<file path="src/rtl/rts_cts_pkg.sv">
// rtl/rts_cts_pkg.sv - shared state encoding, default thresholds/timers and counter width
package rts_cts_pkg;

    typedef enum logic [2:0] {
        FC_IDLE      = 3'd0,
        FC_WAIT_ROOM = 3'd1,
        FC_GRANT     = 3'd2,
        FC_DRAIN     = 3'd3,
        FC_BACKOFF   = 3'd4
    } fc_state_t;

    localparam int unsigned DEF_HI_THR  = 12;
    localparam int unsigned DEF_LO_THR  = 4;
    localparam int unsigned DEF_TIMEOUT = 1024;
    localparam int unsigned DEF_BACKOFF = 64;
    localparam int unsigned GRANT_CNT_W = 16;

    function automatic logic [GRANT_CNT_W-1:0] sat_inc(input logic [GRANT_CNT_W-1:0] v);
        return (&v) ? v : v + GRANT_CNT_W'(1);
    endfunction

endpackage

</file>
<file path="src/rtl/rts_cts_flow_ctrl_if.sv">
// rtl/rts_cts_flow_ctrl_if.sv - pin/FIFO-side signal bundle of the flow controller
interface rts_cts_flow_ctrl_if
    import rts_cts_pkg::*;
#(
    parameter int unsigned LEVEL_W = 8
) ();
    logic                   rts;
    logic                   enable;
    logic [LEVEL_W-1:0]     rx_level;
    logic                   rx_strobe;
    logic                   cts;
    logic                   timeout_pulse;
    logic [2:0]             fc_state;
    logic [GRANT_CNT_W-1:0] grant_cnt;

    modport master (
        output rts, enable, rx_level, rx_strobe,
        input  cts, timeout_pulse, fc_state, grant_cnt
    );

    modport slave (
        input  rts, enable, rx_level, rx_strobe,
        output cts, timeout_pulse, fc_state, grant_cnt
    );
endinterface

</file>
<file path="src/rtl/rts_sync_filter.sv">
// rtl/rts_sync_filter.sv - rts metastability synchroniser followed by a stability filter
module rts_sync_filter #(
    parameter int unsigned SYNC_STAGES = 2,
    parameter int unsigned FILT_LEN    = 4
) (
    input  logic clk,
    input  logic rst,
    input  logic rts,
    output logic rts_f
);
    logic [SYNC_STAGES-1:0] sync_q;
    logic                   rts_s;

    if (SYNC_STAGES < 2) begin : g_chk_sync
        $error("rts_sync_filter: SYNC_STAGES must be >= 2");
    end

    always_ff @(posedge clk or posedge rst) begin
        if (rst) begin
            sync_q <= '0;
        end else begin
            sync_q <= {sync_q[SYNC_STAGES-2:0], rts};
        end
    end

    assign rts_s = sync_q[SYNC_STAGES-1];

    if (FILT_LEN == 0) begin : g_bypass
        assign rts_f = rts_s;
    end else begin : g_filt
        localparam int unsigned CW = (FILT_LEN < 2) ? 1 : $clog2(FILT_LEN);
        logic [CW-1:0] cnt_q, cnt_d;
        logic          f_q, f_d;

        // Any cycle where rts_s agrees with the filtered value restarts the run.
        always_comb begin
            cnt_d = '0;
            f_d   = f_q;
            if (rts_s != f_q) begin
                if (cnt_q == CW'(FILT_LEN - 1)) begin
                    f_d = rts_s;
                end else begin
                    cnt_d = cnt_q + CW'(1);
                end
            end
        end

        always_ff @(posedge clk or posedge rst) begin
            if (rst) begin
                cnt_q <= '0;
                f_q   <= 1'b0;
            end else begin
                cnt_q <= cnt_d;
                f_q   <= f_d;
            end
        end

        assign rts_f = f_q;
    end
endmodule

</file>
<file path="src/rtl/rts_cts_flow_ctrl.sv">
// rtl/rts_cts_flow_ctrl.sv - RTS/CTS grant FSM with level hysteresis, no-data timeout and backoff
module rts_cts_flow_ctrl
    import rts_cts_pkg::*;
#(
    parameter int unsigned LEVEL_W     = 8,
    parameter int unsigned HI_THR      = DEF_HI_THR,
    parameter int unsigned LO_THR      = DEF_LO_THR,
    parameter int unsigned SYNC_STAGES = 2,
    parameter int unsigned FILT_LEN    = 4,
    parameter int unsigned TIMEOUT     = DEF_TIMEOUT,
    parameter int unsigned BACKOFF     = DEF_BACKOFF
) (
    input  logic                clk,
    input  logic                rst,
    rts_cts_flow_ctrl_if.slave  fc
);
    localparam int unsigned IW = $clog2(TIMEOUT + 1);
    localparam int unsigned BW = $clog2(BACKOFF + 1);
    localparam logic [LEVEL_W-1:0] HI_L = LEVEL_W'(HI_THR);
    localparam logic [LEVEL_W-1:0] LO_L = LEVEL_W'(LO_THR);

    if (LO_THR >= HI_THR) begin : g_chk_thr
        $error("rts_cts_flow_ctrl: LO_THR must be below HI_THR");
    end
    if (TIMEOUT < 1 || BACKOFF < 1) begin : g_chk_tmr
        $error("rts_cts_flow_ctrl: TIMEOUT and BACKOFF must be >= 1");
    end

    fc_state_t              state_q, state_d;
    logic [IW-1:0]          idle_cnt_q, idle_cnt_d;
    logic [BW-1:0]          bo_cnt_q, bo_cnt_d;
    logic                   cts_q, cts_d;
    logic                   tp_q, tp_d;
    logic [GRANT_CNT_W-1:0] gcnt_q, gcnt_d;
    logic                   rts_f;
    logic                   lvl_hi, lvl_lo, idle_expired, bo_done, grant_entry;

    rts_sync_filter #(
        .SYNC_STAGES (SYNC_STAGES),
        .FILT_LEN    (FILT_LEN)
    ) u_sync_filter (
        .clk   (clk),
        .rst   (rst),
        .rts   (fc.rts),
        .rts_f (rts_f)
    );

    assign lvl_hi       = fc.rx_level >= HI_L;
    assign lvl_lo       = fc.rx_level <= LO_L;
    assign idle_expired = idle_cnt_q == IW'(TIMEOUT - 1);
    assign bo_done      = bo_cnt_q == BW'(BACKOFF - 1);

    // Throttle outranks release, which outranks timeout; a strobe on the expiry cycle keeps the grant.
    always_comb begin
        state_d = state_q;
        if (!fc.enable) begin
            state_d = FC_IDLE;
        end else begin
            case (state_q)
                FC_IDLE: begin
                    if (rts_f) state_d = lvl_lo ? FC_GRANT : FC_WAIT_ROOM;
                end
                FC_WAIT_ROOM: begin
                    if (!rts_f)      state_d = FC_IDLE;
                    else if (lvl_lo) state_d = FC_GRANT;
                end
                FC_GRANT: begin
                    if (lvl_hi)                              state_d = FC_DRAIN;
                    else if (!rts_f)                         state_d = FC_IDLE;
                    else if (idle_expired && !fc.rx_strobe)  state_d = FC_BACKOFF;
                end
                FC_DRAIN: begin
                    if (lvl_lo) state_d = rts_f ? FC_GRANT : FC_IDLE;
                end
                FC_BACKOFF: begin
                    if (bo_done) state_d = FC_IDLE;
                end
                default: state_d = FC_IDLE;
            endcase
        end
    end

    always_comb begin
        grant_entry = (state_d == FC_GRANT) && (state_q != FC_GRANT);
        idle_cnt_d  = idle_cnt_q;
        if (grant_entry || fc.rx_strobe) begin
            idle_cnt_d = '0;
        end else if (state_q == FC_GRANT) begin
            idle_cnt_d = idle_cnt_q + IW'(1);
        end
        bo_cnt_d = (state_q == FC_BACKOFF) ? bo_cnt_q + BW'(1) : '0;
        cts_d    = state_d == FC_GRANT;
        tp_d     = (state_q == FC_GRANT) && (state_d == FC_BACKOFF);
        gcnt_d   = grant_entry ? sat_inc(gcnt_q) : gcnt_q;
    end

    always_ff @(posedge clk or posedge rst) begin
        if (rst) begin
            state_q    <= FC_IDLE;
            idle_cnt_q <= '0;
            bo_cnt_q   <= '0;
            cts_q      <= 1'b0;
            tp_q       <= 1'b0;
            gcnt_q     <= '0;
        end else begin
            state_q    <= state_d;
            idle_cnt_q <= idle_cnt_d;
            bo_cnt_q   <= bo_cnt_d;
            cts_q      <= cts_d;
            tp_q       <= tp_d;
            gcnt_q     <= gcnt_d;
        end
    end

    assign fc.cts           = cts_q;
    assign fc.timeout_pulse = tp_q;
    assign fc.fc_state      = state_q;
    assign fc.grant_cnt     = gcnt_q;
endmodule

</file>
<file path="src/flat_wrapper.sv">
// flat-port wrapper written by rule: the top's interface ports become plain ports
module rts_cts_flow_ctrl_flat import rts_cts_pkg::*;
#(
    parameter int unsigned LEVEL_W     = 8,
    parameter int unsigned HI_THR      = DEF_HI_THR,
    parameter int unsigned LO_THR      = DEF_LO_THR,
    parameter int unsigned SYNC_STAGES = 2,
    parameter int unsigned FILT_LEN    = 4,
    parameter int unsigned TIMEOUT     = DEF_TIMEOUT,
    parameter int unsigned BACKOFF     = DEF_BACKOFF
)
  (clk, rst, fc_rts, fc_enable, fc_rx_level, fc_rx_strobe, fc_cts, fc_timeout_pulse, fc_fc_state, fc_grant_cnt);
  rts_cts_flow_ctrl_if #(.LEVEL_W(LEVEL_W)) fc_i ();
  input  logic clk;
  input  logic rst;
  input wire logic [$bits(fc_i.rts)-1:0] fc_rts;
  input wire logic [$bits(fc_i.enable)-1:0] fc_enable;
  input wire logic [$bits(fc_i.rx_level)-1:0] fc_rx_level;
  input wire logic [$bits(fc_i.rx_strobe)-1:0] fc_rx_strobe;
  output wire logic [$bits(fc_i.cts)-1:0] fc_cts;
  output wire logic [$bits(fc_i.timeout_pulse)-1:0] fc_timeout_pulse;
  output wire logic [$bits(fc_i.fc_state)-1:0] fc_fc_state;
  output wire logic [$bits(fc_i.grant_cnt)-1:0] fc_grant_cnt;
  assign fc_i.rts = fc_rts;
  assign fc_i.enable = fc_enable;
  assign fc_i.rx_level = fc_rx_level;
  assign fc_i.rx_strobe = fc_rx_strobe;
  assign fc_cts = fc_i.cts;
  assign fc_timeout_pulse = fc_i.timeout_pulse;
  assign fc_fc_state = fc_i.fc_state;
  assign fc_grant_cnt = fc_i.grant_cnt;
  rts_cts_flow_ctrl #(.LEVEL_W(LEVEL_W), .HI_THR(HI_THR), .LO_THR(LO_THR), .SYNC_STAGES(SYNC_STAGES), .FILT_LEN(FILT_LEN), .TIMEOUT(TIMEOUT), .BACKOFF(BACKOFF)) u_core (.clk(clk), .rst(rst), .fc(fc_i));
endmodule
</file>
<file path="config.mk">
export PLATFORM = asap7
export DESIGN_NAME = rts_cts_flow_ctrl_flat
export DESIGN_NICKNAME = d
export VERILOG_FILES = /design/src/rtl/rts_cts_pkg.sv /design/src/rtl/rts_cts_flow_ctrl_if.sv /design/src/rtl/rts_sync_filter.sv /design/src/rtl/rts_cts_flow_ctrl.sv /design/src/flat_wrapper.sv
export SDC_FILE = /design/constraint.sdc
export NUM_CORES = 1
export LEC_CHECK = 0
export BUFFER_PORTS_ARGS = -buffer_cell BUFx2_ASAP7_75t_R
export CAP_MARGIN = 20
export CORE_MARGIN = 1
export CORE_UTILIZATION = 58
export CORNER = BC
export CTS_BUF_LIST = BUFx8_ASAP7_75t_R BUFx16f_ASAP7_75t_R
export CTS_CLUSTER_SIZE = 12
export DETAILED_ROUTE_END_ITERATION = 7
export PLACE_DENSITY = 0.92
export RECOVER_POWER = 100
export REMOVE_ABC_BUFFERS = 1
export SLEW_MARGIN = 10
export SYNTH_ARGS = -nofsm -noshare
export SYNTH_HDL_FRONTEND = slang
export SYNTH_SLANG_ARGS = --single-unit
</file>
<file path="constraint.sdc">
# times in ps, capacitances in fF
create_clock -name clk -period 270 [get_ports clk]
set_input_delay 54 -clock clk [delete_from_list [all_inputs] [get_ports clk]]
set_output_delay 54 -clock clk [all_outputs]
set_load 1 [all_outputs]
</file>
==> results_dict.tcl, run 1 <==
set metrics [dict create \
    fmax_mhz 3920 \
    dp_hpwl_um 420 \
    dr_wl_m4_um 45 \
    m3_wirelength_um 288 \
    timing_worst_setup_path_type "flop to flop" \
    gp_congestion 0.523 \
    syn_area_um2 33.7 \
    dieArea_um2 92.6 \
    cts_made_buffers 5 \
    period_minus_slack_ps 255 \
    post_cts_resized 0 \
    num_rows 27 \
    cts_root_buf "BUFx8" \
    port_buffers 33 \
    chipHeight_um 9.63 \
    cts_setup_buffers 0 \
    h-tree-depth 2 \
    wl_um 542 \
    dieWidth_um 9.63 \
    drv_cap 0 \
    drc 0 \
    num_vias 2153 \
    status "finished clean" \
    firstDrtPassIters 2 \
    finClkSkew_ps 1.96 \
    io_pins 34 \
    synth-seq-cells 44 \
    mostFrequentLayoutCells "DFFASRHQNx1 (44), TIEHIx1 (44), BUFx2 (38)" \
    power_leakage_nw 21.4 \
    setup-violations-final 0 \
    vias_per_cell 6.13 \
    layoutNonFillerInstCount 351 \
    hold_violations 0 \
    avgSynthCellArea_um2 0.161 \
    worstPathMaxFanout 13 \
    slew_headroom_pct 55.5 \
    ir_drop_mv 3.46 \
    grt_pass1_vias 2080 \
    cts_tree "built" \
    fin_util_pct 74.0 \
    routedWlPerCell_um 1.54 \
    grt_overflow_total 0 \
    clock_latency_ps 37 \
    dp.cells 343 \
    grt_pass1_wl_um 883 \
    wl_m2_um 182 \
    drv_slew 0 \
    clk_path_buf_depth 2 \
    final.period_utilization_pct 94.4 \
    p_total_mw 0.505 \
    worstPathArrival_ps 278 \
    endpoint_kind "flop" \
    drive_gt1_share_pct 37.4 \
    grt_max_degree 45 \
    num_antenna_cells 0 \
    critical_path_required_ps 294 \
    synth_cell_types 33 \
    antenna_left 0 \
    powerDensity_nw_per_um2 12400 \
    hp-class "input port to flop" \
    yosys_warnings 1 \
    cts.hold.buffers_added 0 \
    synth_cells 210 \
    worst-slew-pin-transition_ps 142 \
    drt-initial-drc-count 35 \
    seq_area_frac_synth_pct 49.5 \
    start_util_pct 61.2 \
    path_clk_slew_ps 12 \
    grtUsageTotal_pct 7.64 \
    setup_tns_ps 0 \
    timing.hold.ws_ps 16.1 \
    cts.sinks 44 \
    grt_setup_unrepaired "false" \
    core_area_um2 55.1 \
    final_nets 309 \
    startpoint_type "flop" \
    syn2layout_area_growth_pct 20.9 \
]
-- cell families (layout without fill, tap and decap cells) --
family | Yosys count | count (layout) | share of synthesized area (%)
XOR/XNOR | 17 | 17 | 8.30
AND/OR/NAND/NOR | 95 | 95 | 29.7
AO/OA/AOI/OAI | 22 | 22 | 7.61
flip-flops | 44 | 44 | 49.5
buffers and inverters | 31 | 75 | 4.80
other | 1 | 44 | 0.130
-- metal layers --
metal  part of all wire [%]  global-route usage [%]
M6                        0                       0
M3                       53                    16.5
M4                      8.3                    2.90
M2                       34                    14.9
M7                        0                       0
M5                      4.8                    3.07
-- area by class of cell --
cell class | instances | area (um2)
flip-flops and latches | 44 | 16.7
multi-input cells | 134 | 15.4
well taps | 54 | 1.57
clock inverters | 2 | 0.0875
tie cells | 44 | 1.92
fillers | 264 | 14.3
clock buffers | 6 | 1.05
repair buffers | 39 | 2.86
inverters | 28 | 1.22
-- critical path, stage by stage (launching register included) --
cell and delay, ps:
DFFASRHQNx1 60, INVx1 24, OA211x2 37, AOI211x1 12, OA31x2 29, NAND2x2 18
OR3x4 38, XNOR2x2 21
-- through the flow --
stage	cell area (um2)	setup slack (ps)
final	40.8	15.2
after global routing	40.8	10.4
after global placement	39.7	3.01
after CTS	40.9	19.2
after floorplan	35.2	16.8
after detailed placement	39.7	0.697
-- state kept, by name (all words and copies together) (netlist names) --
| signal | cells |
|---|---|
| u_core.fc.fc_state | 3 |
| u_core.fc.timeout_pulse | 1 |
| u_core.u_sync_filter.rts_f | 1 |
| u_core.u_sync_filter.g_filt.cnt_q | 2 |
| u_core.fc.cts | 1 |
| u_core.idle_cnt_q | 11 |
| u_core.bo_cnt_q | 7 |
| u_core.u_sync_filter.sync_q | 2 |
| u_core.fc.grant_cnt | 16 |
-- final timing paths --
kind	from	endpoint	slack (ps)	cells past startpoint
min in group asynchronous	rst	u_core.bo_cnt_q[0]	59	3
setup / recovery	u_core.fc.fc_state[1]	u_core.fc.grant_cnt[10]	15	7
max in group asynchronous	rst	u_core.u_sync_filter.g_filt.cnt_q[1]	180	3
hold / removal	fc_rts	u_core.u_sync_filter.sync_q[0]	16	1
hold reg to reg	u_core.u_sync_filter.sync_q[0]	u_core.u_sync_filter.sync_q[1]	31	1
setup reg to reg	u_core.fc.fc_state[1]	u_core.fc.grant_cnt[10]	15	7
-- power breakdown --
| group | switching [mW] | internal [mW] |
|---|---|---|
| logic | 0.0616 | 0.0641 |
| registers | 0.0168 | 0.181 |
| clock network | 0.0798 | 0.102 |
-- synth_stat cells --
cell	count	area, um2
AND2x2	19	1.66
AND2x4	1	0.146
AND3x1	9	0.787
AND3x4	8	1.63
AO21x1	4	0.350
AO32x1	1	0.117
AOI211x1	1	0.175
AOI21x1	3	0.350
BUFx3	1	0.0875
BUFx6f	2	0.292
DFFASRHQNx1	44	16.7
INVx1	27	1.18
INVx2	1	0.0583
NAND2x1	14	1.22
NAND2x2	1	0.146
NOR2x1	4	0.350
NOR2x2	1	0.146
NOR3x1	1	0.160
OA211x2	3	0.350
OA21x2	3	0.306
OA31x2	1	0.219
OAI21x1	6	0.700
OR2x2	8	0.700
OR3x1	7	0.612
OR3x2	3	0.306
OR3x4	3	0.394
OR4x1	8	0.816
OR4x2	3	0.350
OR5x1	5	0.583
TIEHIx1	1	0.0437
XNOR2x1	5	0.875
XNOR2x2	8	1.28
XOR2x2	4	0.642
(Power assumes the default switching activity.)
==> run 2: changes to the inputs <==
--- a/config.mk
+++ b/config.mk
@@ -8,12 +8,12 @@
 export BUFFER_PORTS_ARGS = -buffer_cell BUFx2_ASAP7_75t_R
 export CAP_MARGIN = 20
 export CORE_MARGIN = 1
-export CORE_UTILIZATION = 58
+export CORE_UTILIZATION = 62
 export CORNER = BC
 export CTS_BUF_LIST = BUFx8_ASAP7_75t_R BUFx16f_ASAP7_75t_R
 export CTS_CLUSTER_SIZE = 12
 export DETAILED_ROUTE_END_ITERATION = 7
-export PLACE_DENSITY = 0.92
+export PLACE_DENSITY = 0.95
 export RECOVER_POWER = 100
 export REMOVE_ABC_BUFFERS = 1
 export SLEW_MARGIN = 10
==> constraint.sdc (replaced) <==
# times in ps, capacitances in fF
create_clock -name clk -period 327 [get_ports clk]
set_input_delay 65.4 -clock clk [delete_from_list [all_inputs] [get_ports clk]]
set_output_delay 65.4 -clock clk [all_outputs]
set_load 1 [all_outputs]
==> results_dict.tcl, run 2 (synthesized netlist as in run 1, its figures left out) <==
set metrics [dict create \
    status "finished clean" \
    pwr-share-clk_pct 33.9 \
    slew_headroom_pct 57.6 \
    path_buf_inv 0 \
    dp_hpwl_um 419 \
    powerDensity_nw_per_um2 9880 \
    setup-violations-final 0 \
    routedWlPerCell_um 1.55 \
    cts_root_buf "BUFx8" \
    fmax_mhz 3420 \
    worst-slew-pin-transition_ps 136 \
    cts_tree "built" \
    grt_pass1_vias 2058 \
    timing_worst_setup_path_type "flop to flop" \
    largest_register_ffs 16 \
    num_rows 27 \
    path_cells "OR4x2, OR3x2, OR4x1, OA21x2, NAND2x1, OR5x1, XNOR2x2" \
    drt-initial-drc-count 24 \
    path_clk_slew_ps 13 \
    drc 0 \
    dieArea_um2 87.9 \
    vias_per_cell 6.28 \
    clk_path_buf_depth 2 \
    cts.hold.buffers_added 0 \
    grt_setup_unrepaired "false" \
    drive_gt1_share_pct 35.9 \
    grt_pass1_wl_um 895 \
    final_area_um2 40.1 \
    critical_path_required_ps 350 \
    p_int_mw 0.270 \
    power_leakage_nw 20.6 \
    timing.hold.ws_ps 28.0 \
    syn2layout_area_growth_pct 18.9 \
    mostFrequentLayoutCells "DFFASRHQNx1 (44), TIEHIx1 (44), BUFx2 (34)" \
    drv_cap 0 \
    cts_setup_buffers 0 \
    grt_max_degree 24 \
    antenna_left 0 \
    num_vias 2159 \
    slowest_delay_ps 55 \
    core_area_um2 53.5 \
    cts.sinks 44 \
    worstPathMaxFanout 14 \
    dieWidth_um 9.38 \
    firstDrtPassIters 3 \
    num_antenna_cells 0 \
    io_pins 34 \
    hold_violations 0 \
    grt_overflow_total 0 \
    post_cts_resized 0 \
    switchingPower_mw 0.126 \
    start_util_pct 63.0 \
    final.period_utilization_pct 89.5 \
    gp_congestion 0.511 \
    h-tree-depth 2 \
    placed_area_um2 39.3 \
    endpoint_kind "flop" \
    crit_family "simple AND/OR/NAND/NOR gates" \
    worstPathArrival_ps 316 \
    hp-class "input port to flop" \
    cts_made_buffers 5 \
    finClkSkew_ps 1.94 \
    cp_slowest_cell "DFFASRHQNx1" \
    grtUsageTotal_pct 7.89 \
    final_nets 304 \
    setup_tns_ps 0 \
    wl_um 534 \
    ir_drop_mv 2.56 \
    p_total_mw 0.396 \
    port_buffers 33 \
    switching_share_pct 31.8 \
    clock_latency_ps 36 \
    p_comb_share_pct 24.1 \
    seq_power_share_pct 42.1 \
    startpoint_type "flop" \
    drv_slew 0 \
    period_minus_slack_ps 293 \
    chipHeight_um 9.38 \
]
## run 2: layout make-up
class	count	area, um2
clock buffer	5	0.875
clock inverter	1	0.0729
fill	247	13.4
inverter	28	1.22
multi-input combinational	134	15.3
sequential	44	16.7
tap	54	1.57
tie	44	1.92
timing repair buffer	34	2.48
## run 2: worst paths after layout
| kind | startpoint | end | slack (ps) | cells after the start |
|---|---|---|---|---|
| max in group asynchronous | rst | u_core.u_sync_filter.g_filt.cnt_q[1] | 183 | 3 |
| worst max-delay path | u_core.fc.grant_cnt[1] | u_core.fc.grant_cnt[12] | 34 | 7 |
| worst min register to register | u_core.u_sync_filter.sync_q[0] | u_core.u_sync_filter.sync_q[1] | 32 | 1 |
| min in group asynchronous | rst | u_core.bo_cnt_q[1] | 62 | 2 |
| worst min-delay path | fc_rts | u_core.u_sync_filter.sync_q[0] | 28 | 1 |
| worst max register to register | u_core.fc.grant_cnt[1] | u_core.fc.grant_cnt[12] | 34 | 7 |
## run 2: power groups by stage
stage	Clock, mW	Combinational [mW]	Sequential (mW)
2_1_floorplan	0	0.0782	0.168
3_3_place_gp	0	0.0941	0.169
3_5_place_dp	0	0.0953	0.170
4_1_cts	0.136	0.0960	0.167
5_1_grt	0.141	0.100	0.168
6_report	0.134	0.0954	0.167
## run 2: per-stage QoR
stage / setup WS, ps / cells / util (%)
finish: 34.4 / 344 / 74.9
global route: 28.4 / 344 / 74.9
CTS: 57.3 / 344 / 75.2
detailed placement: 42.5 / 338 / 73.4
global placement: 45.0 / 338 / 73.4
floorplan: 64.2 / 250 / -
## run 2: routing by layer
layer	wire, um	up-vias	global-route usage [%]
M1	-	803	-
M2	170	1189	16.8
M3	292	135	16.6
M4	50	32	2.72
M5	21	0	2.35
M6	0	0	0
M7	0	-	0
==> run 3: changes to the inputs <==
--- a/config.mk
+++ b/config.mk
@@ -10,7 +10,7 @@
 export CORE_MARGIN = 1
 export CORE_UTILIZATION = 62
 export CORNER = BC
-export CTS_BUF_LIST = BUFx8_ASAP7_75t_R BUFx16f_ASAP7_75t_R
+export CTS_BUF_LIST = BUFx16f_ASAP7_75t_R
 export CTS_CLUSTER_SIZE = 12
 export DETAILED_ROUTE_END_ITERATION = 7
 export PLACE_DENSITY = 0.95
==> constraint.sdc (replaced) <==
# times in ps, capacitances in fF
create_clock -name clk -period 327 [get_ports clk]
set_input_delay 65.4 -clock clk [delete_from_list [all_inputs] [get_ports clk]]
set_output_delay 65.4 -clock clk [all_outputs]
set_load 10 [all_outputs]
==> results_dict.tcl, run 3 (synthesized netlist as in run 1, its figures left out) <==
set metrics [dict create \
    status "finished clean" \
    path_clk_slew_ps 9 \
    core_area_um2 53.5 \
    start_util_pct 63.0 \
    slowest_delay_ps 53 \
    rrSetupSlack_ps 32 \
    worst-slew-pin-transition_ps 136 \
    final.period_utilization_pct 90.1 \
    worstPathMaxFanout 14 \
    cts_made_buffers 5 \
    clk_path_buf_depth 2 \
    drive_gt1_share_pct 35.5 \
    critical_path_required_ps 345 \
    wl_m2_um 176 \
    cts.sinks 44 \
    grt_overflow_total 0 \
    rr_startpoint "u_core.fc.grant_cnt[1]" \
    num_vias 2166 \
    r2r_end "u_core.fc.grant_cnt[12]" \
    num_antenna_cells 0 \
    post_cts_resized 0 \
    grt_setup_unrepaired "false" \
    crit_end "u_core.fc.grant_cnt[12]" \
    grt_pass1_wl_um 913 \
    antenna_left 0 \
    grt_pass1_vias 2035 \
    setup-violations-final 0 \
    dr_wl_m4_um 52 \
    setup_tns_ps 0 \
    io_pins 34 \
    routedWlPerCell_um 1.62 \
    slew_headroom_pct 57.6 \
    switching_share_pct 32.1 \
    p_int_mw 0.341 \
    cp_slowest_cell "DFFASRHQNx1" \
    hp-class "flop to flop" \
    port_buffers 33 \
    num_rows 27 \
    grtUsageTotal_pct 8.19 \
    fill_cells 238 \
    endpoint_kind "flop" \
    syn2layout_area_growth_pct 21.0 \
    period_minus_slack_ps 295 \
    grt_max_degree 24 \
    hold_start "u_core.u_sync_filter.sync_q[0]" \
    startpoint_type "flop" \
    largest_register_ffs 16 \
    switchingPower_mw 0.161 \
    dp_hpwl_um 419 \
    seq_power_share_pct 33.3 \
    final_nets 304 \
    drv_slew 0 \
    fmax_mhz 3390 \
    power_leakage_nw 21.5 \
    layoutNonFillerInstCount 344 \
    drt-initial-drc-count 19 \
    chipHeight_um 9.38 \
    ir_drop_mv 5.71 \
    clock_latency_ps 32 \
    cts.hold.buffers_added 0 \
    cts_root_buf "BUFx16f" \
    vias_per_cell 6.30 \
    worst-r2r-cell-count 7 \
    cts_tree "built" \
    wl_um 556 \
    path_cells "OR4x2, OR3x2, OR4x1, OA21x2, NAND2x1, OR5x1, XNOR2x2" \
    drc 0 \
    crit_path_start "u_core.fc.grant_cnt[1]" \
    cts_setup_buffers 0 \
    powerDensity_nw_per_um2 12300 \
    firstDrtPassIters 3 \
    m3_wirelength_um 305 \
    dp.cells 338 \
    dieArea_um2 87.9 \
    p_total_mw 0.502 \
    drv_cap 0 \
    finClkSkew_ps 2.37 \
    timing_worst_setup_path_type "flop to flop" \
    hold_violations 0 \
    pwr-share-clk_pct 43.2 \
    worstPathArrival_ps 312 \
    h-tree-depth 2 \
    mostFrequentLayoutCells "DFFASRHQNx1 (44), TIEHIx1 (44), BUFx2 (34)" \
    dieWidth_um 9.38 \
    p_comb_share_pct 23.5 \
    gp_congestion 0.511 \
]
## run 3: cell count changes in the layout (fill, tap and decap cells not counted)
cell	previous run	this run
BUFx16f	0	5
BUFx8	5	0
OR4x1	8	9
OR4x2	3	2
## run 3: worst max-delay path: cells and delay by family, from the launching register on
family	cells	cell delay (ps)
and+or+nand+nor	5	182
xor gates and xnor gates	1	21
DFF	1	53
AOI/OAI and AO/OA	1	20
## run 3: cell type report
cell class | count | area [um2] | share of cell area [%]
Multi-Input combinational cell | 134 | 15.3 | 37.4
Clock buffer | 5 | 1.60 | 3.93
Clock inverter | 1 | 0.0729 | 0.179
Tie cell | 44 | 1.92 | 4.72
Tap cell | 54 | 1.57 | 3.86
Sequential cell | 44 | 16.7 | 40.9
Inverter | 28 | 1.22 | 3.00
Timing Repair Buffer | 34 | 2.48 | 6.07
## run 3: how the worst min path moves through the flow
| stage | slack [ps] | cells past startpoint | endpoint |
|---|---|---|---|
| final | 32 | 1 | u_core.u_sync_filter.sync_q[1] |
| after global routing | 32 | 1 | u_core.u_sync_filter.sync_q[0] |
| after CTS | 31 | 1 | u_core.u_sync_filter.sync_q[1] |
| after detailed placement | 31 | 1 | u_core.u_sync_filter.sync_q[1] |
| after global placement | 31 | 1 | u_core.u_sync_filter.sync_q[1] |
| after floorplan | 31 | 1 | u_core.u_sync_filter.sync_q[1] |
## run 3: layer usage
layer	vias up	global-route usage (%)	part of all wire [%]
M2	1198	17.4	32
M7	-	0	0
M1	804	-	-
M6	0	0	0
M5	0	2.94	3.8
M4	29	2.72	9.4
M3	135	16.9	55
## run 3: power groups by stage
stage | sequential, mW | combinational [mW] | clock [mW]
floorplan | 0.168 | 0.100 | 0
global placement | 0.169 | 0.116 | 0
detailed placement | 0.170 | 0.118 | 0
CTS | 0.167 | 0.118 | 0.218
global route | 0.168 | 0.122 | 0.223
finish | 0.167 | 0.118 | 0.217
## run 3: stage by stage
step / util, % / cell area [um2] / setup slack (ps) / hold WS [ps]
floorplan: - / 35.2 / 64.1 / 30.8
global placement: 73.4 / 39.3 / 45.0 / 31.4
detailed placement: 73.4 / 39.3 / 42.5 / 31.3
CTS: 76.5 / 41.0 / 55.1 / 31.5
global route: 76.2 / 40.8 / 26.5 / 32.4
finish: 76.2 / 40.8 / 32.2 / 31.9
